**config.mk**
```make
export PLATFORM = asap7
export DESIGN_NAME = gf_pow_ctrl
export DESIGN_NICKNAME = d
export VERILOG_FILES = /design/src/rtl/gf_pow_ctrl.sv
export SDC_FILE = /design/constraint.sdc
export NUM_CORES = 1
export LEC_CHECK = 0
export BUFFER_PORTS_ARGS = -buffer_cell BUFx2_ASAP7_75t_R
export CAP_MARGIN = 20
export CORE_MARGIN = 1
export CORE_UTILIZATION = 40
export CORNER = BC
export CTS_CLUSTER_DIAMETER = 8
export DETAILED_ROUTE_END_ITERATION = 8
export GPL_ROUTABILITY_DRIVEN = 0
export MAX_ROUTING_LAYER = M5
export PLACE_DENSITY = 0.59
export SETUP_SLACK_MARGIN = 5.0
export SLEW_MARGIN = 15
export SYNTH_ARGS = -nofsm -noshare
export SYNTH_HDL_FRONTEND = slang
export SYNTH_SLANG_ARGS = --single-unit
```
**constraint.sdc**
```tcl
# times in ps, capacitances in fF
create_clock -name clk -period 300 [get_ports clk]
set_clock_uncertainty 5 [all_clocks]
set_input_delay 0 -clock clk [delete_from_list [all_inputs] [get_ports clk]]
set_output_delay 0 -clock clk [all_outputs]
set_load 10 [all_outputs]
```
**src/rtl/gf_pow_ctrl.sv**
```systemverilog
// rtl/gf_pow_ctrl.sv - GF(2^M_P) exponentiation by MSB-first square-and-multiply
module gf_pow_ctrl #(
    parameter int             M_P  = 8,
    parameter logic [M_P-1:0] POLY = 8'h1B
) (
    input  logic           clk,
    input  logic           rst,
    input  logic           req_valid,
    output logic           req_ready,
    input  logic [M_P-1:0] req_base,
    input  logic [M_P-1:0] req_exp,
    input  logic           req_inv,
    output logic           rsp_valid,
    input  logic           rsp_ready,
    output logic [M_P-1:0] rsp_data,
    output logic           rsp_zinv,
    output logic           busy
);

    localparam int KW = (M_P > 1) ? $clog2(M_P) : 1;
    localparam logic [KW-1:0] K_TOP = KW'(M_P - 1);
    // Fermat inverse exponent 2^M_P - 2: all ones with the LSB clear.
    localparam logic [M_P-1:0] INV_EXP = {{(M_P-1){1'b1}}, 1'b0};

    typedef enum logic [1:0] {
        S_IDLE = 2'd0,
        S_SQR  = 2'd1,
        S_MUL  = 2'd2,
        S_DONE = 2'd3
    } state_t;

    state_t          r_state;
    state_t          w_state_nxt;
    logic [M_P-1:0]  r_acc;
    logic [M_P-1:0]  r_base;
    logic [M_P-1:0]  r_exp;
    logic [KW-1:0]   r_k;
    logic            r_zinv;
    logic            r_req_ready;
    logic            r_rsp_valid;

    logic [M_P-1:0]  w_op_b;
    logic [M_P-1:0]  w_prod;
    logic [M_P-1:0]  w_acc_nxt;
    logic [KW-1:0]   w_k_nxt;
    logic            w_accept;
    logic            w_rsp_hs;

    // Horner-style product: shift/reduce once per bit of b, MSB first.
    function automatic logic [M_P-1:0] gf_mul(input logic [M_P-1:0] a,
                                              input logic [M_P-1:0] b);
        logic [M_P-1:0] p;
        p = '0;
        for (int i = M_P - 1; i >= 0; i--) begin
            p = {p[M_P-2:0], 1'b0} ^ (p[M_P-1] ? POLY : '0);
            if (b[i]) begin
                p = p ^ a;
            end
        end
        return p;
    endfunction

    assign w_op_b   = (r_state == S_MUL) ? r_base : r_acc;
    assign w_prod   = gf_mul(r_acc, w_op_b);
    assign w_accept = (r_state == S_IDLE) && req_valid && r_req_ready;
    assign w_rsp_hs = (r_state == S_DONE) && rsp_ready;

    always_comb begin
        w_state_nxt = r_state;
        w_acc_nxt   = r_acc;
        w_k_nxt     = r_k;
        case (r_state)
            S_IDLE: begin
                if (w_accept) begin
                    w_state_nxt = S_SQR;
                    w_acc_nxt   = {{(M_P-1){1'b0}}, 1'b1};
                    w_k_nxt     = K_TOP;
                end
            end
            S_SQR: begin
                w_acc_nxt = w_prod;
                if (r_exp[r_k]) begin
                    w_state_nxt = S_MUL;
                end else if (r_k == '0) begin
                    w_state_nxt = S_DONE;
                end else begin
                    w_k_nxt = r_k - 1'b1;
                end
            end
            S_MUL: begin
                w_acc_nxt = w_prod;
                if (r_k == '0) begin
                    w_state_nxt = S_DONE;
                end else begin
                    w_k_nxt     = r_k - 1'b1;
                    w_state_nxt = S_SQR;
                end
            end
            S_DONE: begin
                if (w_rsp_hs) begin
                    w_state_nxt = S_IDLE;
                end
            end
            default: w_state_nxt = S_IDLE;
        endcase
    end

    always_ff @(posedge clk or posedge rst) begin
        if (rst) begin
            r_state <= S_IDLE;
        end else begin
            r_state <= w_state_nxt;
        end
    end

    // Handshake flags are registered from the next state so no output
    // depends combinationally on req_* or rsp_ready.
    always_ff @(posedge clk or posedge rst) begin
        if (rst) begin
            r_acc       <= '0;
            r_k         <= '0;
            r_base      <= '0;
            r_exp       <= '0;
            r_zinv      <= 1'b0;
            r_req_ready <= 1'b0;
            r_rsp_valid <= 1'b0;
        end else begin
            r_acc       <= w_acc_nxt;
            r_k         <= w_k_nxt;
            r_req_ready <= (w_state_nxt == S_IDLE);
            r_rsp_valid <= (w_state_nxt == S_DONE);
            if (w_accept) begin
                r_base <= req_base;
                r_exp  <= req_inv ? INV_EXP : req_exp;
                r_zinv <= req_inv && (req_base == '0);
            end else if (w_rsp_hs) begin
                r_zinv <= 1'b0;
            end
        end
    end

    assign req_ready = r_req_ready;
    assign rsp_valid = r_rsp_valid;
    assign rsp_data  = r_acc;
    assign rsp_zinv  = r_zinv;
    assign busy      = (r_state != S_IDLE);

endmodule

```
; Word-level counts from Yosys, hierarchy flattened
; Cells that the tools add are included.
[totals]
word_cells = 78
ff_bits = 32
[classes]
addsub = 1
mux = 33
reduce_logical = 15
eq_ne = 6
order_cmp = 1
n_bitwise = 14
[ops]
columns = operator, n
row1 = $mux 8, 11
row2 = $xor 8x5->8, 7
row3 = $xor 8x8->8, 7
row4 = $mux 5, 7
row5 = $pmux 8 s2, 1
row6 = $mux 2, 5
row7 = $mux 3, 3
row8 = $pmux 3 s3, 1
row9 = $logic_not 8->1, 1
row10 = $pmux 2 s4, 1
row11 = $eq 2x2->1 const B, 3
row12 = $reduce_bool 2->1, 3
row13 = $logic_and 1x1->1, 4
row14 = $logic_not 2->1, 2
row15 = $lt 3x4->1 const B, 1
row16 = $ne 2x2->1 const B, 2
row17 = $bmux 1 s3, 1
row18 = $logic_not 3->1, 1
row19 = $mux 1, 3
row20 = $reduce_and 3->1, 1
row21 = $reduce_bool 3->1, 1
row22 = $sub 3x1->3 const B, 1
row23 = $eq 2x1->1 const B, 1
row24 = $reduce_and 2->1, 1
row25 = $reduce_or 2->1, 1

; Longest topological paths before layout
; Gate-level depths: netlist of the first run.
[depth]
word_depth = 32
depth_mapped = 13
mapped_depth_nobuf = 10

; Least setup slack after synthesis of the first run
; OpenSTA, ideal clock, no wires.
[synth_timing]
path_kind = reg2reg
startpoint = register r_acc[6], in the netlist rsp_data[6]
endpoint = register r_acc[4], in the netlist rsp_data[4]
arrival_ps = 267.1
setup_time_ps = 14.6
path_stages_with_launch = 11
setup_slack_ps = 13.2
period_less_slack_ps = 286.8
n_path_buf = 1
path_cell_list = DFFASRHQNx1 BUFx3 INVx1 OA211x2 OAI21x1 XNOR2x1 XNOR2x1 XNOR2x1 XNOR2x1 XNOR2x1 AO21x2
[synth_between]
elab_chain_cells = 25
word_cells_on_any_way = 29
classes_between = 15 x mux / 14 x bitwise
[synth_lines]
columns = element, line
row1 = "start, declared", 34  ; logic [M_P-1:0] r_acc;
row2 = "start signal, assigned", 128  ; r_acc <= w_acc_nxt;
row3 = $mux 8, 56  ; if (b[i]) begin
row4 = $xor 8x5->8, 55  ; p = {p[M_P-2:0], 1'b0} ^ (p[M_P-1] ? POLY : '0);
row5 = $xor 8x8->8, 57  ; p = p ^ a;
row6 = $mux 8, 56
row7 = $mux 5, 55
row8 = $xor 8x5->8, 55
row9 = $xor 8x8->8, 57
row10 = $mux 8, 56
row11 = [9 not listed], n/a
row12 = $mux 5 / $xor 8x5->8 (equally long branches), 55
row13 = $xor 8x5->8 *, 55
row14 = $xor 8x8->8 / $mux 8 (equally long branches), "57, 56"
row15 = $mux 8 *, 56
row16 = $xor 8x5->8 *, 55
row17 = $xor 8x8->8, 57
row18 = $mux 8 *, 56
row19 = $pmux 8 s2 *, 72  ; case (r_state)
; Every way passes the cells marked *; elsewhere a longest branch is shown, timed or not.
; A chain may end at the register's enable or synchronous reset.

; Worst setup path after layout of the first run
[layout_timing]
startpoint = register r_state[0]
endpoint = register r_acc[4], in the netlist rsp_data[4]
[layout_between]
elab_chain_cells = 27
word_cells_on_any_way = 39
classes_between = 3 x eq/ne / 16 x mux / 14 x bitwise / 6 x reduce/logical
[layout_lines]
columns = element, line
row1 = "start, declared", 32  ; state_t r_state;
row2 = "start signal, assigned", 112  ; r_state <= w_state_nxt;
row3 = $eq 2x2->1, "63, 72"
row4 = $mux 8, 63  ; assign w_op_b = (r_state == S_MUL) ? r_base : r_acc;
row5 = $mux 8, 56
row6 = $mux 5 / $xor 8x5->8 (equally long branches), 55
row7 = $xor 8x5->8 / $xor 8x8->8 (equally long branches), "55, 57"
row8 = $xor 8x8->8 / $mux 8 (equally long branches), "57, 56"
row9 = $mux 8 (tied with other cells), 56
row10 = $xor 8x5->8 / $xor 8x8->8 (equally long branches), "55, 57"
row11 = [11 not listed], n/a
row12 = $mux 5 / $xor 8x5->8 (equally long branches), 55
row13 = $xor 8x5->8 / $xor 8x8->8 (equally long branches), "55, 57"
row14 = $xor 8x8->8 / $mux 8 (equally long branches), "57, 56"
row15 = $mux 8 / $mux 5 (equally long branches), "56, 55"
row16 = $xor 8x5->8, 55
row17 = $xor 8x8->8, 57
row18 = $mux 8, 56
row19 = $pmux 8 s2, 72
; Parallel ways exist; a longest one is shown, timed or not.

==> metrics.md, run 1 <==
| Metric | Value |
|---|---|
| Status | finished clean |
| First-pass GRT wire length | 1500 um |
| FF+latch count, synth | 32 |
| Layout cell share with drive strength beyond 1 | 45.8% |
| Filler Cells Inserted | 573 |
| Pins Over Slew Limit | 0 |
| Cell count after synthesis | around 340 |
| Setup TNS | 0 ps |
| Worst setup SP type | register |
| CP Class | reg2reg |
| Ports | 33 |
| Post-synthesis cell type count | 35 |
| Tcrit/Tclk final | 94.1% |
| Hold Fails Final Rpt | 0 |
| Critical path peak fanout | 16 |
| GRT overflow | 0 |
| DPL Wire Length | 704 um |
| Sequential element share of the synthesized area | between 20% and 30% |
| Drt initial violations | 51 |
| Die Span Y | roughly 13 um |
| Clk slew on worst S/H paths | 24 ps |
| FF-to-FF Start | r_state[0]$_DFF_PP0_ |
| Root Buffer | BUFx2 |
| Clock buffer depth | 2 |
| Layout Nets | 483 |
| Cell Rows | 39 |
| Worst min path class | in2reg |
| Htree depth | 2 |
| Final non-filler cell total | roughly 540 |
| DRT Pass-1 Iters | 2 |
| HP Start | req_inv |
| Antenna diodes | 0 |
| Worst EP required | 321 ps |
| Die W | 12.6 um |
| Inserted Clock Buffers | 5 |
| Pre-CTS WS | 10.6 ps |
| CTS sink count | 32 |
| GR Layer Usage M2 | 17.3% |
| Commonest non-fill, non-tap cell in the layout | BUFx2 |
| Worst-Margin Slew | 198 ps |
| Vias in the first global route | 3,089 |
| CP arrival | 303 ps |
| Tmin final | 282 ps |
| Initial Utilization | 40.5% |
| Wire per inst | between 1.5 and 2 um |
| GRT Total Usage | 9.47% |
| CTS tree | done |
| Core footprint | 111 um2 |
| Crit path from | r_state[0]$_DFF_PP0_ |
| P&R area growth vs syn | 22.7% |
| Routed Antenna Nets | 0 |
| Final wirelength | 932 um |
| Avg Inst Size Synth | 0.132 um2 |
| Yosys warnings | 1 |
| Clock Latency Late Sink | 39 ps |
| Top_reg_cell synth | DFFASRHQNx1 |
| Grt peak-use layer | M2 |
| Placed insts | between 400 and 500 |
| Die area | 159 um2 |
| DR vias | roughly 3,200 |
| FMAX | between 3000 and 4000 MHz |
| Setup violations, final | 0 |
| Cell Area, Synth | around 45 um2 |
| Slew HR | 38.1% |
| M4 usage in global routing | 1.55% |
| Max-Cap Viols | 0 |
| Commonest non-fill, non-tap cells in the layout | 90 x BUFx2, 37 x NOR2x1, 36 x XNOR2x1, 33 x INVx1 |
| Async set or reset register ratio after synthesis | between 90% and 100% |
| Port bufs | 32 |
| GRT M3 Usage | 14.9% |
| Worst Setup End Kind | register |
| FF-to-FF path depth | 10 |
| DRC | 0 |
| Vias per cell | 5.91 |
| Hold depth | 5 |
| Largest net degree at the start of global routing | 33 |
| RSZ-0062 raised after global routing | false |
| Final WS setup | 17.8 ps |
[sequential cells by signal, summed over array words and instances (netlist names)]
name       cells
req_ready      1
r_k            3
r_state        2
rsp_data       8
r_exp          8
rsp_valid      1
rsp_zinv       1
r_base         8
[logic make-up after synthesis]
| logic type | share of synthesized area, % |
|---|---|
| and+or+nand+nor | 24.5 |
| xor gates and xnor gates | 24.3 |
| AOI/OAI and AO/OA | 15.3 |
| buffers and inverters | 8.69 |
| DFF | 26.9 |
| adders and majority gates | 0.291 |
| other | 0.0969 |
[layer usage]
metal	wire length, um	vias up
M7	0	-
M6	0	0
M5	16	0
M4	59	18
M3	470	140
M2	386	1792
M1	-	1249
[path summary, 6_finish.rpt]
path | end | slack, ps
worst max-delay path | rsp_data[4]$_DFFE_PP0P_ | 18
worst min-delay path | r_exp[0]$_DFFE_PP0P_ | 0.6
worst max register to register | rsp_data[4]$_DFFE_PP0P_ | 18
worst min register to register | r_k[2]$_DFFE_PP0P_ | 39
max in group asynchronous | rsp_data[1]$_DFFE_PP0P_ | 255
min in group asynchronous | r_state[1]$_DFF_PP0_ | 5
[critical path, cell delays in order (launching register included)]
cell and delay, ps:
DFFASRHQNx1 56, BUFx6f 25, AND3x2 17, AO21x2 29
NOR2x2 11, XNOR2x1 19, XNOR2x1 19, XNOR2x1 23
XNOR2x1 24, XNOR2x1 20, AO21x2 17
[cell usage after synthesis, types with 7 or more instances]
cell type	n	area share [%]
OA211x2	7	1.8
INVx1	33	3.2
AND3x1	13	2.5
OR3x1	15	2.9
XNOR2x2	28	10
XNOR2x1	36	14
OA21x2	21	4.7
NAND2x1	16	3.1
AO21x1	13	2.5
NOR2x1	37	7.2
BUFx2	14	2.3
DFFASRHQNx1	32	27
OR2x2	24	4.7
[per-stage QoR]
stage               util, %  hold WS [ps]  cell area (um2)
floorplan                 -        -0.116             46.5
global placement       45.0          12.5             50.2
detailed placement     45.0          12.5             50.2
CTS                    49.1         0.115             54.7
global route           49.7          1.06             55.4
finish                 49.7         0.602             55.4
[what timing repair did]
item / CTS / global route
setup buffers: 0 / 5
endpoints found under the setup margin: 0 / 6
resized for setup: 0 / 1
hold buffers: 52 / 0
endpoints found under the hold margin: 21 / 0
[final cells by class]
class	instances	area [um2]	share of cell area (%)
Multi-Input combinational cell	252	29.0	52.4
Sequential cell	32	12.1	21.9
Timing Repair Buffer	104	8.16	14.7
Tap cell	78	2.27	4.11
Inverter	34	1.59	2.87
Tie cell	32	1.40	2.53
Clock buffer	7	0.612	1.11
Clock inverter	1	0.0875	0.158
Timing Repair inverter	1	0.0875	0.158
Power of run 1 is not shown: default switching activity piles up to over one toggle a cycle in this logic, so the estimate is an artifact.
==> run 2, diff against run 1 <==
--- a/config.mk
+++ b/config.mk
@@ -7,6 +7,7 @@
 export LEC_CHECK = 0
 export BUFFER_PORTS_ARGS = -buffer_cell BUFx2_ASAP7_75t_R
 export CAP_MARGIN = 20
+export CORE_ASPECT_RATIO = 0.8
 export CORE_MARGIN = 1
 export CORE_UTILIZATION = 40
 export CORNER = BC
==> metrics.md, run 2 (synthesized netlist as in run 1, its figures left out) <==
| Metric | Value |
|---|---|
| Status | finished clean |
| Max-Cap Viols | 0 (unchanged) |
| Vias in the first global route | 3,058 (-1.0%) |
| Initial Utilization | 41.6% (+1.1 points) |
| Dpl cell area | 50.3 um2 (+0.17%) |
| Core footprint | 109 um2 (-2.6%) |
| Commonest non-fill, non-tap cell in the layout | BUFx2 |
| Root Buffer | BUFx4 |
| Final wirelength | 962 um (+3.2%) |
| Antenna diodes | 0 (unchanged) |
| Filler Cells Inserted | 579 (+1.0%) |
| Routed Antenna Nets | 0 (unchanged) |
| DRT Pass-1 Iters | 3 (+1) |
| Clock Latency Late Sink | 41 ps (+2 ps) |
| FF-to-FF path depth | 11 (+1) |
| Clk slew on worst S/H paths | 16 ps (-8 ps) |
| Vias per cell | 6.09 (+3.1%) |
| Resize count post-CTS | 0 (unchanged) |
| Inserted Clock Buffers | 5 (unchanged) |
| Htree depth | 2 (unchanged) |
| R2r setup slk | 12 ps (-5 ps) |
| DPL Wire Length | 720 um (+2.4%) |
| Ports | 33 (unchanged) |
| Largest net degree at the start of global routing | 33 (unchanged) |
| Critical path peak fanout | 7 (-9) |
| GRT Total Usage | 9.86% (+0.39 points) |
| Worst min path class | in2reg |
| Worst EP required | 323 ps (+2 ps) |
| HP Start | req_inv |
| GRT overflow | 0 (unchanged) |
| DR vias | 3,279 (+2.5%) |
| Drt initial violations | 42 (-18%) |
| Layout Nets | 490 (+1.4%) |
| FMAX | 3480 MHz (-1.9%) |
| Clock buffer depth | 2 (unchanged) |
| CTS tree | done |
| Worst-Margin Slew | 210 ps (+11.8 ps) |
| Slew HR | 34.4% (-3.7 points) |
| Worst setup SP type | register |
| Layout cell share with drive strength beyond 1 | 46.4% (+0.59 points) |
| Port bufs | 32 (unchanged) |
| FF-to-FF End | rsp_data[4]$_DFFE_PP0P_ |
| Hold depth | 4 (-1) |
| Setup TNS | 0 ps (unchanged) |
| RSZ-0062 raised after global routing | false |
| DRC | 0 (unchanged) |
| CP Class | reg2reg |
| First-pass GRT wire length | 1550 um (+3.7%) |
| Pins Over Slew Limit | 0 (unchanged) |
| P&R area growth vs syn | 23.5% |
| Setup violations, final | 0 (unchanged) |
| Tmin final | 288 ps (+5.42 ps) |
| Die Span Y | 11.5 um (-8.9%) |
| CP arrival | 311 ps (+7 ps) |
| Hold Fails Final Rpt | 0 (unchanged) |
| Commonest non-fill, non-tap cells in the layout | 86 x BUFx2, 37 x NOR2x1, 36 x XNOR2x1, 33 x INVx1 |
| Post-route cell area | 55.7 um2 (+0.58%) |
| Worst Setup End Kind | register |
| Hold EP | r_exp[7]$_DFFE_PP0P_ |
| Die area | 160 um2 (+0.17%) |
| Tcrit/Tclk final | 95.9% (+1.8 points) |
| FF-to-FF Start | r_state[1]$_DFF_PP0_ |
| Wire per inst | 1.79 um (+3.8%) |
| CTS sink count | 32 (unchanged) |
| Die W | 13.9 um (+9.9%) |
| Cell Rows | 34 (-13%) |
[run 2: cell types whose count changed in the layout (fill, tap and decap cells not counted), sizes merged]
cell,previous run,this run
BUF,111,119
INV,36,35
[run 2: worst max-delay path by stage]
stage | from | cells after the start | slack, ps | endpoint
3_3_place_gp | r_state[1]$_DFF_PP0_ | 10 | 13 | rsp_data[4]$_DFFE_PP0P_
6_report | r_state[1]$_DFF_PP0_ | 11 | 12 | rsp_data[4]$_DFFE_PP0P_
4_1_cts | r_state[1]$_DFF_PP0_ | 11 | 8 | rsp_data[4]$_DFFE_PP0P_
2_1_floorplan | rsp_data[6]$_DFFE_PP0P_ | 10 | 13 | rsp_data[4]$_DFFE_PP0P_
3_5_place_dp | r_state[1]$_DFF_PP0_ | 11 | 10 | rsp_data[4]$_DFFE_PP0P_
5_1_grt | r_state[1]$_DFF_PP0_ | 11 | 7 | rsp_data[4]$_DFFE_PP0P_
[run 2: layer usage]
layer,track usage (%),vias up,part of all wire (%),wire length [um]
M6,-,0,0,0
M7,-,-,0,0
M5,1.14,0,1.8,17
M3,13.8,149,46,438
M2,20.0,1841,44,424
M1,-,1265,-,-
M4,2.13,24,8.5,82
[run 2: worst max-delay path, cell delays in order (launching register included)]
cell	delay [ps]
DFFASRHQNx1	60
INVx8	13
BUFx3	16
AND3x1	21
AO21x2	20
OR2x2	19
XNOR2x1	17
XNOR2x1	19
XNOR2x1	21
XNOR2x1	25
XNOR2x1	20
AO21x2	17
[run 2: layout make-up]
| class | instances | area [um2] | area share (%) |
|---|---|---|---|
| inverter | 34 | 1.59 | 2.85 |
| clock inverter | 1 | 0.0875 | 0.157 |
| tap | 68 | 1.98 | 3.56 |
| multi-input combinational | 252 | 29.0 | 52.1 |
| clock buffer | 7 | 0.758 | 1.36 |
| tie | 32 | 1.40 | 2.51 |
| timing repair buffer | 112 | 8.73 | 15.7 |
| sequential | 32 | 12.1 | 21.8 |
[run 2: metrics by stage]
step	cells	hold slack, ps	util [%]	setup slack, ps
finish	538	0.583	51.3	12.4
global route	538	1.04	51.3	6.91
CTS	531	0.00150	50.6	7.75
detailed placement	470	12.7	46.3	10.5
global placement	470	12.5	46.3	12.6
floorplan	373	-0.116	-	13.2
[run 2: timing repair]
item                                    4_1_cts  5_1_grt
hold buffers                                 53        0
endpoints found under the setup margin        0        5
setup buffers                                 0        7
hold endpoints to repair                     21        0
Power of run 2 is left out for the same reason.
